`config.mk`:
```
export PLATFORM = ihp-sg13g2
export DESIGN_NAME = mem_bus_arbiter
export DESIGN_NICKNAME = d
export VERILOG_FILES = /design/src/rtl/mem_bus_arbiter.sv
export SDC_FILE = /design/constraint.sdc
export NUM_CORES = 1
export LEC_CHECK = 0
export BUFFER_PORTS_ARGS = -buffer_cell sg13g2_buf_2
export CAP_MARGIN = 20
export CELL_PAD_IN_SITES_DETAIL_PLACEMENT = 0
export CELL_PAD_IN_SITES_GLOBAL_PLACEMENT = 1
export CORE_AREA = 18 18 616 619
export CTS_BUF_LIST = sg13g2_buf_4 sg13g2_buf_8 sg13g2_buf_16
export DETAILED_ROUTE_END_ITERATION = 16
export DIE_AREA = 0 0 634 637
export PLACE_DENSITY = 0.41
export SYNTH_ARGS = -nofsm -noshare
export SYNTH_HDL_FRONTEND = slang
export SYNTH_SLANG_ARGS = --single-unit
```
`constraint.sdc`:
```
create_clock -name Clk -period 1.2 [get_ports Clk]
set_input_delay 0.24 -clock Clk [delete_from_list [all_inputs] [get_ports Clk]]
set_output_delay 0.24 -clock Clk [all_outputs]
set_load 0.05 [all_outputs]
```
`src/rtl/mem_bus_arbiter.sv`:
```
// Two-master round-robin arbiter and address decoder for the shared memory bus.
// Registers the owner's strobes/address/data onto the bus and returns read data.
module mem_bus_arbiter #(
    parameter int ADDR_W   = 16,
    parameter int DATA_W   = 256,
    parameter int MAX_HOLD = 32
) (
    input  logic              Clk,
    input  logic              nReset,
    input  logic              Req0,
    input  logic              Req1,
    output logic              Gnt0,
    output logic              Gnt1,
    input  logic              nRead0,
    input  logic              nWrite0,
    input  logic              nRead1,
    input  logic              nWrite1,
    input  logic [ADDR_W-1:0] Addr0,
    input  logic [ADDR_W-1:0] Addr1,
    input  logic [DATA_W-1:0] WrData0,
    input  logic [DATA_W-1:0] WrData1,
    output logic              nRead,
    output logic              nWrite,
    output logic [ADDR_W-1:0] address,
    output logic [DATA_W-1:0] ExeDataOut,
    output logic              CsInstr,
    output logic              CsMatrix,
    output logic              CsMem,
    input  logic [DATA_W-1:0] InstructDataOut,
    input  logic [DATA_W-1:0] MatrixDataOut,
    input  logic [DATA_W-1:0] MemDataOut,
    output logic [DATA_W-1:0] RdData,
    output logic              DecodeErr
);

    typedef enum logic [1:0] {
        IDLE   = 2'd0,
        GRANT0 = 2'd1,
        GRANT1 = 2'd2
    } state_t;

    // Wide enough that the saturated count always reaches MAX_HOLD-1.
    localparam int HOLD_W = $clog2(MAX_HOLD + 2);
    localparam logic [HOLD_W-1:0] HOLD_LIM =
        HOLD_W'((MAX_HOLD > 0) ? MAX_HOLD - 1 : 0);
    localparam bit PREEMPT_EN = (MAX_HOLD != 0);

    state_t              state_q, state_d;
    logic                last_q, last_d;
    logic [HOLD_W-1:0]   hold_q, hold_d;
    logic                gnt0_q, gnt0_d;
    logic                gnt1_q, gnt1_d;
    logic                nread_q, nread_d;
    logic                nwrite_q, nwrite_d;
    logic [ADDR_W-1:0]   addr_q, addr_d;
    logic [DATA_W-1:0]   data_q, data_d;
    logic                cs_instr_q, cs_instr_d;
    logic                cs_matrix_q, cs_matrix_d;
    logic                cs_mem_q, cs_mem_d;
    logic                err_q, err_d;
    logic [DATA_W-1:0]   rd_q, rd_d;

    logic                hold_done;
    logic                preempt0;
    logic                preempt1;
    logic                active;
    logic [3:0]          region;

    // Preemption only at a quiet point: other master waiting, holder idle.
    always_comb begin
        hold_done = PREEMPT_EN && (hold_q >= HOLD_LIM);
        preempt0  = hold_done && Req1 && nRead0 && nWrite0;
        preempt1  = hold_done && Req0 && nRead1 && nWrite1;
    end

    // Next-state: round-robin grant from IDLE, release or preempt back to IDLE.
    always_comb begin
        state_d = state_q;
        last_d  = last_q;
        hold_d  = hold_q;
        unique case (state_q)
            IDLE: begin
                if (Req0 && (!Req1 || last_q)) begin
                    state_d = GRANT0;
                    last_d  = 1'b0;
                    hold_d  = '0;
                end else if (Req1) begin
                    state_d = GRANT1;
                    last_d  = 1'b1;
                    hold_d  = '0;
                end
            end
            GRANT0: begin
                if (!Req0 || preempt0) begin
                    state_d = IDLE;
                end else if (hold_q != '1) begin
                    hold_d = hold_q + 1'b1;
                end
            end
            GRANT1: begin
                if (!Req1 || preempt1) begin
                    state_d = IDLE;
                end else if (hold_q != '1) begin
                    hold_d = hold_q + 1'b1;
                end
            end
            default: state_d = IDLE;
        endcase
        gnt0_d = (state_d == GRANT0);
        gnt1_d = (state_d == GRANT1);
    end

    // Bus mux: owner's signals while it keeps the grant, idle values otherwise.
    always_comb begin
        nread_d  = 1'b1;
        nwrite_d = 1'b1;
        addr_d   = '0;
        data_d   = '0;
        if (state_q == GRANT0 && state_d == GRANT0) begin
            nread_d  = nRead0 | ~nWrite0;
            nwrite_d = nWrite0;
            addr_d   = Addr0;
            data_d   = WrData0;
        end else if (state_q == GRANT1 && state_d == GRANT1) begin
            nread_d  = nRead1 | ~nWrite1;
            nwrite_d = nWrite1;
            addr_d   = Addr1;
            data_d   = WrData1;
        end
        active      = ~nread_d | ~nwrite_d;
        region      = addr_d[ADDR_W-1 -: 4];
        cs_instr_d  = active && (region == 4'h8);
        cs_matrix_d = active && (region == 4'h2);
        cs_mem_d    = active && (region == 4'h0);
        err_d       = active && !(cs_instr_d || cs_matrix_d || cs_mem_d);
    end

    // Read return: capture the selected target while a mapped read is on the bus.
    always_comb begin
        rd_d = rd_q;
        if (!nread_q) begin
            unique case (1'b1)
                cs_instr_q:  rd_d = InstructDataOut;
                cs_matrix_q: rd_d = MatrixDataOut;
                cs_mem_q:    rd_d = MemDataOut;
                default:     rd_d = rd_q;
            endcase
        end
    end

    // State, grant and bus registers with synchronous active-low reset.
    always_ff @(posedge Clk) begin
        if (!nReset) begin
            state_q     <= IDLE;
            last_q      <= 1'b1;
            hold_q      <= '0;
            gnt0_q      <= 1'b0;
            gnt1_q      <= 1'b0;
            nread_q     <= 1'b1;
            nwrite_q    <= 1'b1;
            addr_q      <= '0;
            data_q      <= '0;
            cs_instr_q  <= 1'b0;
            cs_matrix_q <= 1'b0;
            cs_mem_q    <= 1'b0;
            err_q       <= 1'b0;
            rd_q        <= '0;
        end else begin
            state_q     <= state_d;
            last_q      <= last_d;
            hold_q      <= hold_d;
            gnt0_q      <= gnt0_d;
            gnt1_q      <= gnt1_d;
            nread_q     <= nread_d;
            nwrite_q    <= nwrite_d;
            addr_q      <= addr_d;
            data_q      <= data_d;
            cs_instr_q  <= cs_instr_d;
            cs_matrix_q <= cs_matrix_d;
            cs_mem_q    <= cs_mem_d;
            err_q       <= err_d;
            rd_q        <= rd_d;
        end
    end

    assign Gnt0       = gnt0_q;
    assign Gnt1       = gnt1_q;
    assign nRead      = nread_q;
    assign nWrite     = nwrite_q;
    assign address    = addr_q;
    assign ExeDataOut = data_q;
    assign CsInstr    = cs_instr_q;
    assign CsMatrix   = cs_matrix_q;
    assign CsMem      = cs_mem_q;
    assign DecodeErr  = err_q;
    assign RdData     = rd_q;

endmodule

```
==> metrics.csv, run 1 <==
stage,metric,value,unit
yosys,syn_area_per_cell,17.0,sq um
drt,wl_per_cell,49.9,um
floorplanning,core.rowCount,158,
drt,wl_metal3,161,mm
power,clockPowerShare,36.7,%
layout,register_area,0.0266,sq mm
job,cap_violations,0,
critical_path,path_buf_inv,8,
layout,area_growth,119,%
yosys,yosys.area_share.simple,13.3,%
power,seqPwrFrac,49.3,%
sta,finalCritPeriodShare,121,%
critical_path,cp_max_fo,8,
power,combPwrFrac,14.0,%
critical_path,slowest_delay,0.22,ns
grt,grt_pass1_vias,37200,
power,ir_drop,13200,uV
power,p_sw_share,19.6,%
drt,num_vias,35500,
placed_design,hpwlAfterDp,285,mm
hold_path,hold_path_class,input pin to flip-flop,
floorplanning,start_util,13.1,%
grt,globalRouteTotalUtil,9.96,%
drt,wl,327,mm
yosys,synth_cells,2744,
clock_tree,clock_latency,0.42,ns
clock_tree,path_clk_slew,0.03,ns
clock_tree,cts_tree,done,
grt,grt_overflow,0,
power,leakagePower,16900,nW
critical_path,cp.required,1.44,ns
critical_path,cpMostUsedCell,buf_16,
yosys,synthTopCellsByCount,"543 x dfrbpq_1, 537 x nor2_1, 531 x a22oi_1, 524 x a21oi_1, 264 x nand2_1",
yosys,ys_seq_elements,543,
yosys,synth_comb_area_leader,compound AO/OA/AOI/OAI gates,
floorplanning,fp.dieArea,0.404,sq mm
floorplanning,core,0.357,sq mm
power,power,50.7,mW
critical_path,crit_family,buffers and inverters,
yosys,syn_area,0.0468,sq mm
floorplanning,dieHeight,637,um
power,internal_power,40.7,mW
critical_path,critPathLaunchType,flip-flop,
critical_path,arrival,1.68,ns
sta,max_slew_margin,89.6,%
power,power.density,496,mW/mm^2
yosys,muxShareOfSynthArea,0,%
placed_design,gp_congestion,0.675,
drt,wl_metal4,7.60,mm
yosys,synth_compound_area_share,22.9,%
status,status,"complete, but fails checks",
layout,drive_above_1_share,47.1,%
sta,fin_skew,0.0799,ns
drt,dr.pass1.iters,5,
status,violations,"max-fanout violations, negative setup slack",
grt,grt_pass1_wl,412,mm
power,p_sw,9.91,mW
yosys,ys_warn_count,1,
yosys,synth_flop_cell,dfrbpq_1,
drt,drt-initial-drc-count,2425,
sta,setup_ws,-0.246,ns
critical_path,end_kind,flip-flop,
sta,tightest_slew,0.262,ns
sta,drv_fanout,1,
yosys,synth_most_common_cell,dfrbpq_1,
layout,nets,7854,
grt,grt_max_degree,17,
sta,holdWs,0.141,ns
layout,multi_input_area,0.0199,sq mm
drt,drc,0,
clock_tree,cts.sink_count,543,
sta,setup_violations,533,
critical_path,crit_type,flip-flop to flip-flop,
layout,n_fill_cell,24300,
floorplanning,ios,1856,
clock_tree,cts-buffers-inserted,86,
sta,clock.fmax,0.691,GHz
clock_tree,clockBufferDepth,3,
placed_design,numPortBuffers,1855,
drt,highest_layer,Metal5,
yosys,synthTopCellsByArea,"dfrbpq_1 57%, a22oi_1 12%, a21oi_1 10%, nor2_1 8.3%, nand2_1 4.1%",
critical_path,crit_slowest_cell,dfrbpq_2,
sta,finalHoldViolCount,0,
clock_tree,cts_max_level,4,
grt,antenna_found_initial,33,
drt,postRouteAntennaNets,0,
drt,vias_per_cell,5.42,
clock_tree,root_buffer,buf_16,
drt,wl_metal2,157,mm
sta,period_needed,1.45,ns
floorplanning,tap_cells,0,
placed_design,pre_cts_ws,-0.531,ns
sta,slew_viol_final,0,
sta,rsz0062_at_grt,yes,
yosys,synth.distinct_cells,30,
floorplanning,die_w,634,um
yosys,synth.yosys.seq_area_share,56.9,%
yosys,synthXorXnorAreaFrac,0.0311,%
critical_path,crit_chain,buf_1 -> nor2_2 -> a21o_2 -> buf_8 -> buf_16 -> buf_16 -> buf_16 -> buf_1 -> buf_16 -> buf_1 -> a21oi_2 -> nor2_1,
yosys,yosys.area.top_type,dfrbpq_1,
yosys,synth_top_area_share,56.9,%
cells in the final DEF (no fill, tap or decap), types with 7 or more instances in the layout:
| master | count |
|---|---|
| nor2_2 | 84 |
| o21ai_1 | 7 |
| buf_16 | 319 |
| dlygate4sd3_1 | 776 |
| buf_2 | 1939 |
| nand2_1 | 205 |
| tiehi | 543 |
| inv_1 | 7 |
| nand2_2 | 59 |
| a22oi_1 | 531 |
| buf_1 | 294 |
| a21oi_1 | 70 |
| nor2_1 | 453 |
| buf_8 | 183 |
| a21oi_2 | 457 |
| buf_4 | 31 |
| dfrbpq_1 | 537 |
| or2_1 | 7 |
state kept, by name (all words and copies together), names as in the netlist:
name,count
ExeDataOut,256
RdData,256
address,16
hold_q,6
state_q,2
CsInstr,1
CsMatrix,1
CsMem,1
DecodeErr,1
last_q,1
nRead,1
nWrite,1
cell type report:
type                       instances  share of cell area (%)
sequential                       543                    26.0
timing repair buffer            3443                    46.2
clock inverter                     1                 0.00533
antenna                            5                  0.0266
inverter                           7                  0.0391
clock buffer                      99                    4.37
tie                              543                    3.86
multi-input combinational       1910                    19.5
worst register-to-register path, stage delays in order (launching register included):
cell	delay (ns)
dfrbpq_2	0.22
buf_1	0.10
nor2_2	0.04
a21o_2	0.17
buf_8	0.09
buf_16	0.09
buf_16	0.10
buf_16	0.08
buf_1	0.10
buf_16	0.10
buf_1	0.08
a21oi_2	0.07
nor2_1	0.03
per-stage QoR:
stage	utilization (%)	instance area (sq um)	TNS, ns	instances
floorplan	-	50700	-0.131	3286
global placement	20.0	71500	-141.49	5475
detailed placement	20.0	71500	-146.24	5477
CTS	27.0	96400	-99.68	6400
global route	28.6	102000	-203.60	6551
finish	28.6	102000	-60.24	6551
metal layers:
| layer | vias up | global-route usage (%) |
|---|---|---|
| Metal5 | - | 0 |
| Metal3 | 877 | 18.0 |
| Metal4 | 50 | 0.220 |
| Metal1 | 17300 | - |
| Metal2 | 17300 | 21.9 |
worst paths after layout:
check | start | to | slack (ns) | cells after the start
worst min-delay path | MemDataOut[42] | RdData[42] | 0.14 | 5
worst min register to register | RdData[181] | RdData[181] | 0.30 | 2
worst max register to register | CsMem | RdData[217] | -0.25 | 12
worst max-delay path | CsMem | RdData[217] | -0.25 | 12
what timing repair did:
item,in CTS,in global routing
resized for setup,914,540
hold buffers,712,64
hold endpoints to repair,391,63
setup buffers,131,128
pin swaps,317,240
setup endpoints to repair,704,857
power by group through the flow:
stage	clock network [mW]	logic (mW)	registers (mW)
4_1_cts	18.9	6.55	25.0
3_3_place_gp	0	4.37	25.2
2_1_floorplan	0	1.21	25.6
5_1_grt	19.8	7.50	25.0
3_5_place_dp	0	4.36	25.2
6_report	18.6	7.08	25.0
cell families (layout without fill, tap and decap cells):
logic type | count (synthesis) | count (layout)
AND/OR/NAND/NOR | 838 | 838
buffers and inverters | 290 | 3550
other | 1 | 548
AO/OA/AOI/OAI | 1071 | 1071
flip-flops | 543 | 543
XOR/XNOR | 1 | 1
(Power assumes the default switching activity.)
==> run 2, diff against run 1 <==
--- a/config.mk
+++ b/config.mk
@@ -13,7 +13,7 @@
 export CTS_BUF_LIST = sg13g2_buf_4 sg13g2_buf_8 sg13g2_buf_16
 export DETAILED_ROUTE_END_ITERATION = 16
 export DIE_AREA = 0 0 634 637
-export PLACE_DENSITY = 0.41
+export PLACE_DENSITY = 0.4
 export SYNTH_ARGS = -nofsm -noshare
 export SYNTH_HDL_FRONTEND = slang
 export SYNTH_SLANG_ARGS = --single-unit
==> constraint.sdc (replaced) <==
create_clock -name Clk -period 1.43 [get_ports Clk]
set_input_delay 0.286 -clock Clk [delete_from_list [all_inputs] [get_ports Clk]]
set_output_delay 0.286 -clock Clk [all_outputs]
set_load 0.05 [all_outputs]
==> metrics.csv, run 2 (same netlist as run 1, synthesis figures left out) <==
stage,metric,value,unit,change
sta,clock.fmax,0.701,GHz,
hold_path,hold-path-cell-count,3,,-2
status,violations,max-fanout violations,,
clock_tree,cts_tree,done,,
placed_design,dpl-instance-area,0.0706,sq mm,-1.3%
floorplanning,core,0.357,sq mm,unchanged
critical_path,cp_max_fo,2,,-6
grt,globalRouteTotalUtil,9.64,%,-0.32 points
sta,max_slew_margin,88.9,%,-0.69 points
sta,slew_viol_final,0,,unchanged
critical_path,cp.required,1.67,ns,+0.23 ns
placed_design,gp_congestion,0.673,,-0.18%
sta,period_needed,1.43,ns,
critical_path,critPathLaunchType,input pin,,
placed_design,hpwlAfterDp,280,mm,-1.9%
grt,grt_overflow,0,,unchanged
drt,postRouteAntennaNets,0,,unchanged
sta,tns,0,ns,+60.24 ns
layout,nets,7476,,-4.8%
floorplanning,dieHeight,637,um,unchanged
layout,final_common_cell,buf_2,,
critical_path,end_kind,flip-flop,,
layout,final_util,25.6,%,-3.0 points
clock_tree,clockBufferDepth,3,,unchanged
clock_tree,cts_max_level,4,,unchanged
critical_path,r2r_start,CsMatrix,,
critical_path,crit_type,input pin to flip-flop,,
floorplanning,fp.dieArea,0.404,sq mm,unchanged
clock_tree,path_clk_slew,0.03,ns,about the same
sta,rsz0062_at_grt,yes,,
critical_path,rr_endpoint,RdData[182],,
floorplanning,start_util,13.1,%,unchanged
layout,n_fill_cell,25000,,+3.1%
sta,finalCritPeriodShare,99.7,%,
grt,grt_pass1_vias,36200,,-2.7%
placed_design,numPortBuffers,1855,,unchanged
sta,fin_skew,0.0181,ns,-0.0618 ns
grt,grt_max_degree,17,,unchanged
hold_path,hp-start,WrData0[137],,
job,cap_violations,0,,unchanged
critical_path,arrival,1.67,ns,about the same
layout,register_area,0.0266,sq mm,about the same
drt,wl_per_cell,51.1,um,+2.3%
layout,drive_above_1_share,46.4,%,-0.67 points
drt,dr.pass1.iters,5,,unchanged
sta,setup_violations,0,,-100%
clock_tree,clock_latency,0.38,ns,-0.04 ns
clock_tree,cts-buffers-inserted,85,,-1.2%
critical_path,r2r_cells,12,,unchanged
drt,drc,0,,unchanged
floorplanning,ios,1856,,unchanged
sta,tightest_slew,0.279,ns,+0.0173 ns
critical_path,ff2ff_setup_slack,0.02,ns,+0.27 ns
clock_tree,root_buffer,buf_16,,
layout,area_growth,95.5,%,
layout,multi_input_area,0.0195,sq mm,-2.2%
hold_path,min_to,ExeDataOut[137],,
layout,layout_common_cells,"1977 x buf_2, 559 x dlygate4sd3_1, 543 x tiehi, 540 x dfrbpq_1, 531 x a22oi_1",,
power,power.density,453,mW/mm^2,-8.6%
power,leakagePower,17200,nW,+2.2%
grt,antenna_found_initial,30,,-9.1%
layout,fin_cells,6179,,-5.7%
drt,wl,316,mm,-3.5%
layout,final_area,0.0914,sq mm,-11%
clock_tree,cts.sink_count,543,,unchanged
drt,num_vias,33600,,-5.3%
drt,drt-initial-drc-count,2001,,-17%
status,status,"complete, but fails checks",,
grt,grt_pass1_wl,400,mm,-3.0%
floorplanning,core.rowCount,158,,unchanged
drt,vias_per_cell,5.44,,+0.40%
power,ir_drop,19100,uV,+45%
placed_design,place.detailed.instances,5451,,-0.47%
floorplanning,die_w,634,um,unchanged
floorplanning,tap_cells,0,,unchanged
hold_path,hold_path_class,input pin to flip-flop,,
sta,finalHoldViolCount,0,,unchanged
sta,drv_fanout,1,,unchanged
## run 2: cell types whose count changed in the layout (fill, tap and decap cells not counted), moves of 18 or more
cell,previous run,this run
dlygate4sd3_1,776,559
buf_16,319,188
a21oi_1,70,144
a21oi_2,457,383
buf_8,183,136
buf_2,1939,1977
buf_1,294,264
nor2_1,453,471
nor2_2,84,66
## run 2: per-layer routing
metal   part of all wire [%]  wire [um]  track usage [%]  up-vias
Metal1                     -          -                -    16500
Metal2                    49     153000             21.2    16300
Metal3                    49     155000             17.2      711
Metal4                   2.1       6720            0.330       49
Metal5                  0.17        537            0.129        -
## run 2: report_power, final
part	internal [mW]	switching (mW)	total, mW
Clock	9.85	5.52	15.4
Combinational	2.59	2.48	5.07
Sequential	20.9	0.0678	21.0
Total	33.3	8.07	41.4
## run 2: how the worst max path moves through the flow
stage               start           to  slack (ns)  cells past startpoint
2_1_floorplan  state_q[0]     CsMatrix        0.09                      8
3_3_place_gp        CsMem   RdData[30]       -0.47                      9
3_5_place_dp        CsMem   RdData[88]       -0.50                     11
4_1_cts             CsMem  RdData[229]       -0.16                      9
5_1_grt             CsMem   RdData[76]       -0.21                     11
6_report        Addr0[14]      CsInstr       0.004                     10
## run 2: cell type report
cell class / instances / share of cell area (%)
sequential: 543 / 29.1
multi-input combinational: 1910 / 21.3
clock buffer: 97 / 4.81
timing repair buffer: 3066 / 40.3
clock inverter: 1 / 0.00595
tie: 543 / 4.31
antenna: 12 / 0.0714
inverter: 7 / 0.0437
## run 2: critical path, cell delays in order
cell,delay [ns]
dlygate4sd3_1,0.38
buf_2,0.09
nor2_1,0.18
buf_8,0.13
or2_1,0.07
a21oi_2,0.03
or4_1,0.21
buf_1,0.08
a21oi_1,0.09
buf_2,0.13
## run 2: what timing repair did
| action | CTS | global route |
|---|---|---|
| setup endpoints to repair | 258 | 349 |
| setup buffers | 24 | 66 |
| resized for setup | 471 | 512 |
| pin swaps | 29 | 70 |
| hold buffers | 550 | 9 |
| hold endpoints to repair | 332 | 9 |
## run 2: per-stage QoR
step | setup WS, ns | hold WS, ns | total power, mW
finish | 0.00406 | 0.151 | 41.4
CTS | -0.156 | 0.000215 | 41.4
global route | -0.211 | 0.00229 | 42.7
detailed placement | -0.503 | 0.297 | 24.8
global placement | -0.471 | 0.295 | 24.8
floorplan | 0.0911 | 0.302 | 22.5
==> run 3, diff against run 2 <==
==> constraint.sdc (replaced) <==
create_clock -name Clk -period 1.63 [get_ports Clk]
set_input_delay 0.326 -clock Clk [delete_from_list [all_inputs] [get_ports Clk]]
set_output_delay 0.326 -clock Clk [all_outputs]
set_load 0.05 [all_outputs]
==> metrics.csv, run 3 (same netlist as run 1, synthesis figures left out) <==
stage,metric,value,unit,change
layout,multi_input_area,0.0174,sq mm,-11%
floorplanning,die_w,634,um,unchanged
drt,wl_metal2,151,mm,-1.9%
layout,final_area,0.0820,sq mm,-10%
floorplanning,core,0.357,sq mm,unchanged
drt,drt-initial-drc-count,2128,,+6.3%
drt,wl_per_cell,52.8,um,+3.3%
layout,final_common_cell,buf_2,,
power,power,35.8,mW,-14%
critical_path,cp.required,1.89,ns,+0.22 ns
critical_path,critPathLaunchType,input pin,,
clock_tree,path_clk_slew,0.03,ns,about the same
drt,wl_metal4,5.26,mm,-22%
critical_path,arrival,1.86,ns,+0.19 ns
sta,finalCritPeriodShare,98.4,%,
job,cap_violations,0,,unchanged
grt,grt_max_degree,17,,unchanged
clock_tree,cts-buffers-inserted,86,,+1.2%
placed_design,numPortBuffers,1855,,unchanged
grt,grt_pass1_wl,386,mm,-3.4%
critical_path,crit_chain,dlygate4sd3_1 -> buf_2 -> nor2_1 -> buf_8 -> or2_1 -> a21oi_2 -> or4_1 -> a221oi_1 -> buf_2 -> nor2b_1 -> buf_8,,
drt,dr.pass1.iters,5,,unchanged
sta,clock.fmax,0.623,GHz,
placed_design,gp_congestion,0.678,,+0.74%
layout,nets,7164,,-4.2%
layout,layout_common_cells,"1946 x buf_2, 543 x tiehi, 541 x dfrbpq_1, 533 x nor2_1, 531 x a22oi_1",,
sta,tightest_slew,0.307,ns,+0.0282 ns
layout,n_fill_cell,25500,,+2.2%
sta,holdWs,0.152,ns,+0.000338 ns
clock_tree,clock_latency,0.39,ns,about the same
drt,wl_metal3,153,mm,-1.5%
floorplanning,ios,1856,,unchanged
floorplanning,dieHeight,637,um,unchanged
sta,tns,0,ns,unchanged
floorplanning,tap_cells,0,,unchanged
power,power.density,436,mW/mm^2,-3.7%
sta,period_needed,1.60,ns,
drt,wl,309,mm,-1.9%
critical_path,slowest_delay,0.39,ns,about the same
sta,rsz0062_at_grt,yes,,
placed_design,place.detailed.instances,5377,,-1.4%
critical_path,end_kind,flip-flop,,
placed_design,dpl-instance-area,0.0695,sq mm,-1.6%
layout,final_util,23.0,%,-2.6 points
placed_design,pre_cts_ws,-0.267,ns,+0.236 ns
drt,num_vias,32000,,-4.9%
grt,grt_overflow,0,,unchanged
floorplanning,core.rowCount,158,,unchanged
sta,drv_fanout,1,,unchanged
clock_tree,cts_tree,done,,
grt,grt_pass1_vias,33400,,-7.6%
layout,register_area,0.0266,sq mm,about the same
grt,globalRouteTotalUtil,9.44,%,-0.20 points
status,status,"complete, but fails checks",,
sta,fin_skew,0.0388,ns,+0.0206 ns
status,violations,max-fanout violations,,
clock_tree,cts.sink_count,543,,unchanged
hold_path,hold_path_class,input pin to flip-flop,,
drt,drc,0,,unchanged
critical_path,crit_slowest_cell,dlygate4sd3_1,,
drt,postRouteAntennaNets,0,,unchanged
layout,fin_cells,5864,,-5.1%
sta,finalHoldViolCount,0,,unchanged
grt,antenna_found_initial,24,,-20%
sta,setup_violations,0,,unchanged
critical_path,crit_type,input pin to flip-flop,,
clock_tree,cts_max_level,4,,unchanged
critical_path,path_buf_inv,5,,unchanged
critical_path,crit_family,buffers and inverters,,
power,leakagePower,17600,nW,+2.2%
clock_tree,clockBufferDepth,3,,unchanged
clock_tree,root_buffer,buf_16,,
floorplanning,start_util,13.1,%,unchanged
layout,area_growth,75.4,%,
sta,max_slew_margin,87.7,%,-1.1 points
placed_design,hpwlAfterDp,277,mm,-1.0%
power,ir_drop,13100,uV,-32%
sta,slew_viol_final,0,,unchanged
layout,drive_above_1_share,39.3,%,-7.1 points
floorplanning,fp.dieArea,0.404,sq mm,unchanged
drt,vias_per_cell,5.46,,+0.23%
sta,setup_ws,0.0254,ns,+0.0213 ns
critical_path,cp_max_fo,2,,unchanged
-- run 3: tightest hold or removal path: stages --
cell and delay, ns:
buf_2 0.06, a22oi_1 0.06, nor2_1 0.04
-- run 3: timing repair --
action / in CTS / in global routing
endpoints found under the setup margin: 289 / 256
gates resized for setup: 30 / 285
hold endpoints to repair: 88 / 132
hold buffers: 148 / 212
setup buffers: 1 / 20
gates cloned: 0 / 0
pin swaps: 1 / 9
-- run 3: final timing paths --
| check | from | endpoint | slack (ns) | depth (start not counted) |
|---|---|---|---|---|
| worst max-delay path | Addr0[14] | CsMatrix | 0.03 | 11 |
| worst min-delay path | WrData1[168] | ExeDataOut[168] | 0.15 | 3 |
| worst max register to register | hold_q[0] | ExeDataOut[206] | 0.07 | 10 |
| worst min register to register | RdData[153] | RdData[153] | 0.30 | 2 |
-- run 3: area by class of cell --
cell class                 instances  area share (%)
timing repair buffer            2753            36.0
sequential                       543            32.4
multi-input combinational       1910            21.2
clock buffer                      98            5.42
tie                              543            4.80
antenna                            8          0.0531
inverter                           7          0.0487
clock inverter                     2          0.0155
-- run 3: routing by layer --
layer | track usage (%) | share of wire, % | vias up
Metal2 | 20.7 | 49 | 15400
Metal4 | 0.172 | 1.7 | 50
Metal1 | - | - | 15900
Metal5 | 0.121 | 0.33 | -
Metal3 | 17.0 | 49 | 646
-- run 3: power breakdown --
part / switching (mW) / internal (mW) / total, mW
combinational: 1.97 / 1.84 / 3.82
sequential: 0.0642 / 18.3 / 18.4
clock: 4.84 / 8.74 / 13.6
total: 6.87 / 28.9 / 35.8
